$ cat config.mk
export PLATFORM = ihp-sg13g2
export DESIGN_NAME = accel_throttle_filter_flat
export DESIGN_NICKNAME = d
export VERILOG_FILES = /design/src/rtl/accel_throttle_filter_if.sv /design/src/rtl/accel_throttle_filter.sv /design/src/flat_wrapper.sv
export SDC_FILE = /design/constraint.sdc
export NUM_CORES = 1
export LEC_CHECK = 0
export BUFFER_PORTS_ARGS = -buffer_cell sg13g2_buf_4
export CORE_MARGIN = 22
export CORE_UTILIZATION = 35
export CTS_CLUSTER_DIAMETER = 40
export DETAILED_ROUTE_END_ITERATION = 8
export PLACE_DENSITY = 0.6
export SLEW_MARGIN = 10
export SYNTH_ARGS = -nofsm -noshare
export SYNTH_HDL_FRONTEND = slang
export SYNTH_SLANG_ARGS = --single-unit
$ cat constraint.sdc
create_clock -name CLOCK_50 -period 6.9 [get_ports CLOCK_50]
set_clock_uncertainty 0.1 [all_clocks]
set_input_delay 0.345 -clock CLOCK_50 [delete_from_list [all_inputs] [get_ports CLOCK_50]]
set_output_delay 0.345 -clock CLOCK_50 [all_outputs]
set_load 0.02 [all_outputs]
$ cat src/rtl/accel_throttle_filter_if.sv
// rtl/accel_throttle_filter_if.sv - sample/brake inputs and PWM command outputs of the throttle filter
interface accel_throttle_filter_if #(
    parameter int DataWidth = 12
);
    logic                        sampleValid;
    logic signed [DataWidth-1:0] accelData;
    logic                        brake;
    logic [9:0]                  PWMvalue;
    logic                        filterReady;
    logic                        saturated;

    modport master (
        output sampleValid, accelData, brake,
        input  PWMvalue, filterReady, saturated
    );

    modport slave (
        input  sampleValid, accelData, brake,
        output PWMvalue, filterReady, saturated
    );
endinterface

$ cat src/rtl/accel_throttle_filter.sv
// rtl/accel_throttle_filter.sv - moving-average, deadband and slew-limited PWM duty command
module accel_throttle_filter #(
    parameter int DataWidth    = 12,
    parameter int AvgLog2      = 3,
    parameter int Deadband     = 40,
    parameter int RampDiv      = 50000,
    parameter int RampUpStep   = 4,
    parameter int RampDownStep = 16
) (
    input  logic                     CLOCK_50,
    input  logic                     reset,
    accel_throttle_filter_if.slave   bus
);
    localparam int MagW  = DataWidth - 1;
    localparam int Depth = 1 << AvgLog2;
    localparam int SumW  = MagW + AvgLog2;
    localparam int CntW  = (RampDiv > 1) ? $clog2(RampDiv) : 1;

    typedef enum logic {FILL, RUN} state_t;

    state_t              state_q;
    logic [AvgLog2-1:0]  fill_q;
    logic                ready_q;
    logic [MagW-1:0]     buf_q [Depth];
    logic [SumW-1:0]     sum_q;
    logic [AvgLog2-1:0]  wp_q;
    logic [9:0]          target_q;
    logic                sat_q;
    logic [CntW-1:0]     ramp_cnt_q;
    logic [9:0]          pwm_q;
    logic [9:0]          pwm_d;

    logic [MagW-1:0]     sample_mag;
    logic [MagW-1:0]     avg;
    logic [MagW-1:0]     diff;
    logic [9:0]          target_d;
    logic                sat_d;
    logic                tick;
    logic [10:0]         pwm_up;
    logic [10:0]         down_floor;

    // Negative samples count as zero thrust; the sign bit is dropped for non-negative ones
    assign sample_mag = bus.accelData[DataWidth-1] ? '0 : bus.accelData[MagW-1:0];

    // Window fill tracking; the 8th accepted sample enters RUN on the same edge
    always_ff @(posedge CLOCK_50) begin
        if (reset) begin
            state_q <= FILL;
            fill_q  <= '0;
            ready_q <= 1'b0;
        end else if (state_q == FILL && bus.sampleValid) begin
            if (fill_q == AvgLog2'(Depth - 1)) begin
                state_q <= RUN;
                ready_q <= 1'b1;
            end else begin
                fill_q <= fill_q + AvgLog2'(1);
            end
        end
    end

    // Circular sample buffer with running sum; oldest entry is replaced in place
    always_ff @(posedge CLOCK_50) begin
        if (reset) begin
            for (int i = 0; i < Depth; i++) begin
                buf_q[i] <= '0;
            end
            sum_q <= '0;
            wp_q  <= '0;
        end else if (bus.sampleValid) begin
            buf_q[wp_q] <= sample_mag;
            sum_q       <= sum_q - SumW'(buf_q[wp_q]) + SumW'(sample_mag);
            wp_q        <= wp_q + AvgLog2'(1);
        end
    end

    assign avg      = sum_q[SumW-1:AvgLog2];
    assign diff     = (avg > MagW'(Deadband)) ? (avg - MagW'(Deadband)) : '0;
    assign sat_d    = (diff > MagW'(1023));
    assign target_d = sat_d ? 10'd1023 : diff[9:0];

    // Target follows the registered sum one clock later; pinned to zero until the window is full
    always_ff @(posedge CLOCK_50) begin
        if (reset || state_q == FILL) begin
            target_q <= '0;
            sat_q    <= 1'b0;
        end else begin
            target_q <= target_d;
            sat_q    <= sat_d;
        end
    end

    assign tick = (ramp_cnt_q == CntW'(RampDiv - 1));

    // Free-running ramp divider producing a one-cycle tick every RampDiv clocks
    always_ff @(posedge CLOCK_50) begin
        if (reset || tick) begin
            ramp_cnt_q <= '0;
        end else begin
            ramp_cnt_q <= ramp_cnt_q + CntW'(1);
        end
    end

    assign pwm_up     = {1'b0, pwm_q} + 11'(RampUpStep);
    assign down_floor = {1'b0, target_q} + 11'(RampDownStep);

    // Slew limiter: brake forces zero at once, otherwise step toward target only on tick
    always_comb begin
        pwm_d = pwm_q;
        if (bus.brake) begin
            pwm_d = '0;
        end else if (tick) begin
            if (pwm_q < target_q) begin
                pwm_d = (pwm_up > {1'b0, target_q}) ? target_q : pwm_up[9:0];
            end else if (pwm_q > target_q) begin
                pwm_d = ({1'b0, pwm_q} > down_floor) ? (pwm_q - 10'(RampDownStep)) : target_q;
            end
        end
    end

    // Registered duty command
    always_ff @(posedge CLOCK_50) begin
        if (reset) begin
            pwm_q <= '0;
        end else begin
            pwm_q <= pwm_d;
        end
    end

    assign bus.PWMvalue    = pwm_q;
    assign bus.filterReady = ready_q;
    assign bus.saturated   = sat_q;
endmodule

$ cat src/flat_wrapper.sv
// flat-port wrapper written by rule: the top's interface ports become plain ports
module accel_throttle_filter_flat 
#(
    parameter int DataWidth    = 12,
    parameter int AvgLog2      = 3,
    parameter int Deadband     = 40,
    parameter int RampDiv      = 50000,
    parameter int RampUpStep   = 4,
    parameter int RampDownStep = 16
)
  (CLOCK_50, reset, bus_sampleValid, bus_accelData, bus_brake, bus_PWMvalue, bus_filterReady, bus_saturated);
  accel_throttle_filter_if #(.DataWidth(DataWidth)) bus_i ();
  input  logic CLOCK_50;
  input  logic reset;
  input wire logic [$bits(bus_i.sampleValid)-1:0] bus_sampleValid;
  input wire logic [$bits(bus_i.accelData)-1:0] bus_accelData;
  input wire logic [$bits(bus_i.brake)-1:0] bus_brake;
  output wire logic [$bits(bus_i.PWMvalue)-1:0] bus_PWMvalue;
  output wire logic [$bits(bus_i.filterReady)-1:0] bus_filterReady;
  output wire logic [$bits(bus_i.saturated)-1:0] bus_saturated;
  assign bus_i.sampleValid = bus_sampleValid;
  assign bus_i.accelData = bus_accelData;
  assign bus_i.brake = bus_brake;
  assign bus_PWMvalue = bus_i.PWMvalue;
  assign bus_filterReady = bus_i.filterReady;
  assign bus_saturated = bus_i.saturated;
  accel_throttle_filter #(.DataWidth(DataWidth), .AvgLog2(AvgLog2), .Deadband(Deadband), .RampDiv(RampDiv), .RampUpStep(RampUpStep), .RampDownStep(RampDownStep)) u_core (.CLOCK_50(CLOCK_50), .reset(reset), .bus(bus_i));
endmodule
After elaboration in Yosys (flattened, before gate mapping)
Memory sizes are Yosys's and may differ from the RTL's. A register that Yosys moved wholly into a read port is not among the register bits. Cells that the tools add are included.

$add $sub $neg: 9. $lt $le $gt $ge: 6. Equal/unequal tests: 2. Mux-type cells: 17. Bitwise logic cells: 2. Reductions and logical operators: 9.

Operators by type and width (number): 2-to-1 mux 10 bit (5); 2-to-1 mux 11 bit (3); adder 16 x 1 -> 16 bit (second input constant) (1); equality test 16 bit (second input constant) (1); adder 14 x 11 -> 14 bit (1); subtractor 14 x 11 -> 14 bit (1); adder 10 x 3 -> 11 bit (second input constant) (1); adder 10 x 5 -> 11 bit (second input constant) (1); > comparator 10 x 11 -> 1 bit (1); > comparator 11 x 10 -> 1 bit (1); > comparator 11 x 10 -> 1 bit (second input constant) (1); > comparator 11 x 6 -> 1 bit (second input constant) (1); OR reduction 11 bit (1); subtractor 11 x 6 -> 11 bit (second input constant) (1); > comparator 10 bit (1); < comparator 10 bit (1); subtractor 10 x 5 -> 10 bit (second input constant) (1); 2-to-1 mux 3 bit (3); adder 3 x 1 -> 3 bit (second input constant) (2); 2-to-1 mux 1 bit (6); AND reduction 2 bit (3); equality test 3 bit (second input constant) (1); logical OR 1 bit (2); NOT 1 bit (2); other kinds (3) (3).

Bits in registers: 58. RAM bits: 88. Input bits: 16. Output and inout port bits: 12. Word-level logic and storage cells: 54. Memories: 1.

Memories: u_core.buf_q (depth 8, width 11, read ports 1, clocked after memory_dff 1, write ports 8, line accel_throttle_filter.sv:24) `logic [MagW-1:0] buf_q [Depth];`.

Logic depth before layout (Yosys ltp)
Gate-level depths: netlist of run 1.

Word-level depth: 5. Depth in mapped cells: 16. Depth with buffers taken out: 13.

Worst setup path before layout of run 1
OpenSTA, ideal clock, no wires.

Path type: reg-to-reg. From: register (tool-made name). To: register u_core.sum_q[12]. Setup time: 122 ps. Data arrival time: 2127 ps. Required time: 6678 ps. Setup slack: 4552 ps. Stages on the path, launching flop included: 17. Buffers on the path: 3. Clock period less this slack: 2348 ps. Cells stage by stage: dfrbpq_1 buf_8 buf_16 mux4_1 mux2_2 buf_8 a21o_1 a221oi_1 nand3b_1 and3_2 a22oi_1 nor3_2 nor3_1 o21ai_1 nand2_2 mux2_1 mux2_1.

RTL lines: end signal: assignment (line accel_throttle_filter.sv:71) `sum_q <= sum_q - SumW'(buf_q[wp_q]) + SumW'(sample_mag);`; end: declaration (line accel_throttle_filter.sv:25) `logic [SumW-1:0] sum_q;`.

==> results of run 1 <==
==> cell usage in the layout, fill, tap and decap left out <==
master / Yosys / layout
mux2_1: 26 / 26
nand2b_1: 34 / 34
a21o_1: 14 / 14
buf_1: 87 / 76
inv_1: 36 / 47
nand3b_1: 81 / 81
nand4_1: 15 / 15
mux2_2: 2 / 2
a22oi_1: 12 / 12
dfrbpq_1: 149 / 149
nor3_1: 29 / 29
o21ai_1: 144 / 144
nor3_2: 1 / 1
nor2b_1: 17 / 17
nand2_2: 1 / 1
nand3_1: 32 / 32
a21oi_1: 44 / 44
xor2_1: 24 / 24
and3_2: 1 / 1
a221oi_1: 12 / 12
buf_8: 3 / 33
a21oi_2: 1 / 1
buf_4: 6 / 27
or3_1: 3 / 3
buf_16: 1 / 16
mux4_1: 22 / 22
xnor2_1: 45 / 45
and2_1: 10 / 10
and3_1: 4 / 4
tiehi: 1 / 149
nor2_1: 94 / 94
nor4_1: 4 / 4
and4_1: 1 / 1
nand2_1: 83 / 83
or2_1: 11 / 11
==> worst paths after layout <==
kind / from / to / slack (ns) / cells after the start
setup / recovery: flip-flop / u_core.sum_q[12] / 3.69 / 16
hold / removal: bus_sampleValid / flip-flop / 0.14 / 3
setup reg to reg: flip-flop / u_core.sum_q[12] / 3.69 / 16
hold reg to reg: u_core.buf_q[7][9] / u_core.buf_q[7][9] / 0.18 / 2
==> synth_stat cells (all sizes together) <==
| cell | number |
|---|---|
| a21o | 14 |
| and4 | 1 |
| nand2 | 84 |
| xor2 | 24 |
| nor2b | 17 |
| buf | 101 |
| o21ai | 144 |
| nor3 | 30 |
| tiehi | 1 |
| nor2 | 94 |
| inv | 36 |
| or3 | 3 |
| a221oi | 12 |
| nand4 | 15 |
| xnor2 | 45 |
| nor4 | 4 |
| mux2 | 28 |
| and2 | 10 |
| or2 | 11 |
| a21oi | 45 |
| a22oi | 12 |
| mux4 | 22 |
| nand3b | 81 |
| dfrbpq | 149 |
| and3 | 5 |
| nand3 | 32 |
| nand2b | 34 |
==> kinds of logic (layout without fill, tap and decap cells) <==
family | count (synthesis) | in the layout | synth area share [%]
XOR/XNOR | 69 | 69 | 5.963
flip-flops | 149 | 149 | 43.46
multiplexers | 50 | 50 | 8.037
AO/OA/AOI/OAI | 227 | 227 | 13.11
AND/OR/NAND/NOR | 421 | 421 | 23.04
buffers and inverters | 137 | 199 | 6.351
other | 1 | 149 | 0.04321
==> cell type report <==
class,instances,area (sq um),share of cell area [%]
Inverter,36,196.0,1.004
Clock inverter,11,59.88,0.3069
Clock buffer,49,1504,7.710
Multi-Input combinational cell,767,8424,43.18
Tie cell,149,1081,5.543
Timing Repair Buffer,103,943.5,4.836
Sequential cell,149,7299,37.42
==> power by group through the flow <==
| stage | Sequential, W | Combinational [W] | Clock [W] |
|---|---|---|---|
| 3_5_place_dp | 0.00127 | 0.000395 | 0 |
| 3_3_place_gp | 0.00127 | 0.000391 | 0 |
| 4_1_cts | 0.00126 | 0.000397 | 0.00102 |
| 2_1_floorplan | 0.00124 | 0.000369 | 0 |
| 6_report | 0.00126 | 0.000399 | 0.00101 |
| 5_1_grt | 0.00127 | 0.000441 | 0.00106 |
==> flip-flops by register name, indices dropped and copies added (netlist names), 3 cells and up, named ones only <==
name                 cells
u_core.buf_q            88
u_core.ramp_cnt_q       16
u_core.sum_q            14
u_core.bus.PWMvalue     10
u_core.target_q         10
u_core.fill_q            3
u_core.wp_q              3
==> critical path, cell delays in order (launching register included) <==
cell	delay, ns
dfrbpq_1	0.25
buf_1	0.24
buf_1	0.31
mux4_1	0.30
mux2_2	0.18
buf_1	0.14
a21o_1	0.12
a221oi_1	0.21
nand3b_1	0.13
and3_2	0.15
a22oi_1	0.10
nor3_2	0.19
nor3_1	0.09
o21ai_1	0.16
nand2_2	0.09
mux2_1	0.15
mux2_1	0.15
==> metal layers <==
metal | global-route usage (%) | part of all wire, %
Metal5 | 0 | 0.070
Metal4 | 0 | 1.3
Metal3 | 9.396 | 44
Metal2 | 14.60 | 55
==> per-stage QoR <==
stage	setup slack (ns)	instance area (sq um)
floorplan	4.552	17870
global placement	3.796	17940
detailed placement	3.710	17940
CTS	3.686	19510
global route	3.467	19510
finish	3.688	19510
==> results.yml, run 1 <==
clocking:
  clk_latency_ns: 0.38
  cts_tree: "built"
  path_clk_slew_ns: 0.03
  htreeDepth: 5
  holdBufCountCts: 0
  cts-root-buf: "buf_8"
  cts_resized: 0
  cts_inserted_buffers: 49
  cts.path.max_buffers: 3
  postCtsSetupBuffers: 0
  numClockSinks: 149
global_route:
  grt_max_degree: 17
  grt.total_usage_pct: 5.862
  grt_pass1_vias: 7693
  grt_pass1_wl_mm: 48.40
  globalRouteOverflowTotal: 0
  antenna_found_initial: 0
floorplanning:
  taps: 0
  die_w_microns: 263.1
  io_pins: 28
  die-area_sq_um: 69210
  rows: 57
  start_util_pct: 35.62
  core_sq_um: 47160
  die_y_microns: 263.1
power:
  power.density_nw_per_um2: 136.7
  seq_power_share_pct: 47.3
  ir_drop_mv: 3.103
  p_sw_w: 0.0005599
  combPwrFrac_pct: 15.0
  pwr-share-clk_pct: 37.7
  intPower_w: 0.002105
  switching_share_pct: 20.99
  p_total_w: 0.002667
  leakage_nw: 1820
sta:
  worst_pin_slew_ns: 0.5837
  fmax_ghz: 0.3114
  period_share_pct: 46.54
  period_minus_slack_ns: 3.212
  setup_violations: 0
  whs_ns: 0.1433
  fin_tns_setup_ns: 0
  timing.slew.headroom_pct: 76.72
  drv_fanout: 1
  slew_viol_final: 0
  rsz0062_at_grt: "no"
  finalHoldViolCount: 0
final_layout:
  utilization_pct: 41.37
  fin_cells: 1264
  fin_nets: 1271
  fillerInstances: 2912
  area_growth_pct: 16.14
  diodes: 0
  drive_gt1_share_pct: 6.487
critical_path:
  path_class: "reg -> reg"
  cp-start-kind: "flip-flop"
  cp.required_ns: 7.05
  endpoint_kind: "flip-flop"
  cp_max_fo: 7
  worst_ep_arrival_time_ns: 3.36
yosys:
  ys_ff_latch: 149
  synth_area_per_cell_sq_um: 15.94
  netlist.area_leader.share_pct: 43.46
  ys_seq_area_share_pct: 43.46
  syn-instance-count: 1054
  yosysWarnings: 1
  synth.area.top_cells: "dfrbpq_1 (43%), o21ai_1 (7.8%), nand3b_1 (6.1%)"
  yosysTopAreaCell: "dfrbpq_1"
  syn_area_sq_um: 16800
  synth.distinct_cells: 36
detailed_routing:
  via_per_inst: 5.938
  wl_metal4_microns: 392
  drtAntennaViolNets: 0
  num_vias: 7505
  detail_route.wl_per_cell_microns: 23.84
  firstDrtPassIters: 4
  routed_wl_mm: 30.13
  drc_errors: 0
  routed-wl-metal3_mm: 13.19
  wl_metal2_mm: 16.53
  drtIter0Drc: 382
placement:
  port_buffers: 27
  hpwl_mm: 22.53
  dp_cells: 1204
  place_congestion: 0.4648
worst_hold_path:
  min_path_type: "in -> reg"
outcome:
  violations: "max-fanout violations"
  status: "finished with violations"
flow_run:
  maxCapViolations: 0
No activity file was read; power rests on OpenSTA's default activity.
==> run 2, diff against run 1 <==
--- a/config.mk
+++ b/config.mk
@@ -10,7 +10,7 @@
 export CORE_UTILIZATION = 35
 export CTS_CLUSTER_DIAMETER = 40
 export DETAILED_ROUTE_END_ITERATION = 8
-export PLACE_DENSITY = 0.6
+export PLACE_DENSITY = 0.61
 export SLEW_MARGIN = 10
 export SYNTH_ARGS = -nofsm -noshare
 export SYNTH_HDL_FRONTEND = slang
==> constraint.sdc (replaced) <==
create_clock -name CLOCK_50 -period 2.7 [get_ports CLOCK_50]
set_clock_uncertainty 0.1 [all_clocks]
set_input_delay 0.135 -clock CLOCK_50 [delete_from_list [all_inputs] [get_ports CLOCK_50]]
set_output_delay 0.135 -clock CLOCK_50 [all_outputs]
set_load 0.02 [all_outputs]
==> run 2 against run 1 <==
Net effect:
- the flow still finishes with violations (max-fanout violations)
- flip-flop and latch count did not move
- total power grew to 2.6 times the previous value
- cell count up 1.3%
- largest cell class unchanged
- largest power group unchanged
- highest routed layer is now Metal4
==> results.yml, run 2 (synthesized netlist as in run 1, its figures left out) <==
critical_path:
  path_buf_inv: 3
  crit_family: "compound AO/OA/AOI/OAI gates"
  cp-start-kind: "flip-flop"
  cp.required_ns: 2.85
  path_class: "reg -> reg"
  r2r_slack_ns: 0.09
  slowest_delay_ns: 0.19
  worst_ep_arrival_time_ns: 2.76
  r2r_cells: 16
  cp_slowest_cell: "a21oi_1"
  worst-path-stages: 16
  crit_path_cell_trace: "buf_4 > mux4_1 > mux2_2 > buf_2 > nand4_1 > a21oi_1 > o21ai_1 > and3_1 > a22oi_1 > nor3_2 > buf_1 > o21ai_1 > nand3_1 > a21o_1 > a21oi_1 > mux2_1"
  endpoint_kind: "flip-flop"
  cp_max_fo: 8
power:
  ir_drop_mv: 7.672
  power.density_nw_per_um2: 346.3
  p_total_w: 0.006839
  leakage_nw: 1816
floorplanning:
  die_y_microns: 263.1
  start_util_pct: 35.62
  io_pins: 28
  die_w_microns: 263.1
  core_sq_um: 47160
  taps: 0
  die-area_sq_um: 69210
  rows: 57
final_layout:
  drive_gt1_share_pct: 7.734
  final_cell_area_sq_um: 19750
  fillerInstances: 2871
  diodes: 0
  top_regs: "u_core.buf_q x88, u_core.ramp_cnt_q x16, u_core.sum_q x14"
  largest_reg_flops: 88
  regMostFlops: "u_core.buf_q"
  fin_nets: 1287
  area_growth_pct: 17.56
  fin_cells: 1280
  final_common_cell: "tiehi"
  layout_common_cells: "tiehi (149), dfrbpq_1 (148), o21ai_1 (144)"
clocking:
  cts.path.max_buffers: 3
  clk_latency_ns: 0.38
  numClockSinks: 149
  cts-root-buf: "buf_8"
  htreeDepth: 5
  cts_tree: "built"
  path_clk_slew_ns: 0.03
  cts_inserted_buffers: 49
placement:
  dpl_cell_area_sq_um: 18040
  port_buffers: 27
  hpwl_mm: 22.28
  dp_cells: 1212
  place_congestion: 0.4625
global_route:
  antenna_found_initial: 0
  grt_pass1_vias: 7690
  globalRouteOverflowTotal: 0
  grt.total_usage_pct: 5.769
  grt_pass1_wl_mm: 47.85
  grt_max_degree: 17
flow_run:
  maxCapViolations: 0
detailed_routing:
  routed-wl-metal3_mm: 13.14
  drc_errors: 0
  num_vias: 7610
  routed_wl_mm: 30.14
  wl_metal2_mm: 16.39
  drtAntennaViolNets: 0
  via_per_inst: 5.945
  wl_metal4_microns: 600
  drtIter0Drc: 357
  firstDrtPassIters: 4
  detail_route.wl_per_cell_microns: 23.54
outcome:
  status: "finished with violations"
  violations: "max-fanout violations"
sta:
  worst_pin_slew_ns: 0.4609
  setup_violations: 0
  fmax_ghz: 0.3838
  finalHoldViolCount: 0
  period_minus_slack_ns: 2.605
  drv_fanout: 1
  slew_viol_final: 0
  period_share_pct: 96.50
  timing.slew.headroom_pct: 81.62
  fin_tns_setup_ns: 0
worst_hold_path:
  min_path_type: "in -> reg"
  hold_depth: 4
[run 2: through the flow]
step	util [%]	worst slack [ns]	hold slack, ns
6_report	41.87	0.09463	0.1054
5_1_grt	41.87	-0.06578	0.09694
4_1_cts	41.68	0.07537	0.09681
3_5_place_dp	38.26	0.09523	0.1768
3_3_place_gp	38.26	0.1397	0.1721
2_1_floorplan	-	0.3516	0.1625
[run 2: worst paths after layout]
kind                                         start                 end
worst min register to register  u_core.buf_q[7][6]  u_core.buf_q[7][6]
worst max-delay path                     flip-flop    u_core.sum_q[11]
worst min-delay path              bus_accelData[0]  u_core.buf_q[4][0]
worst max register to register           flip-flop    u_core.sum_q[11]
[run 2: layout make-up]
class | count | area (sq um) | area share [%]
multi-input cells | 767 | 8468 | 42.88
tie cells | 149 | 1081 | 5.476
inverters | 36 | 196.0 | 0.9923
clock inverters | 11 | 59.88 | 0.3032
clock buffers | 49 | 1504 | 7.617
flip-flops and latches | 149 | 7301 | 36.97
repair buffers | 119 | 1138 | 5.761
[run 2: worst reg2reg max path: stages, from the launching register on]
cell and delay [ns]:
dfrbpq_1 0.18, buf_4 0.14, mux4_1 0.17, mux2_2 0.15, buf_2 0.14, nand4_1 0.15
a21oi_1 0.19, o21ai_1 0.13, and3_1 0.13, a22oi_1 0.15, nor3_2 0.09, buf_1 0.08
o21ai_1 0.11, nand3_1 0.16, a21o_1 0.15, a21oi_1 0.09, mux2_1 0.17
[run 2: layer usage]
metal / global-route usage [%] / share of wire (%)
Metal5: 0 / 0
Metal4: 0 / 2.0
Metal3: 9.190 / 44
Metal2: 14.45 / 54
[run 2: where the power goes]
group | total, W | internal, W | switching, W
Combinational | 0.00105 | 0.000502 | 0.000548
Clock | 0.00257 | 0.00177 | 0.000799
Sequential | 0.00322 | 0.00313 | 0.0000958
Total | 0.00684 | 0.00540 | 0.00144
[run 2: timing repair]
item / CTS / global route
setup buffers: 0 / 5
setup endpoints to repair: 0 / 14
endpoints found under the hold margin: 15 / 0
hold buffers: 3 / 0
gates resized for setup: 0 / 12
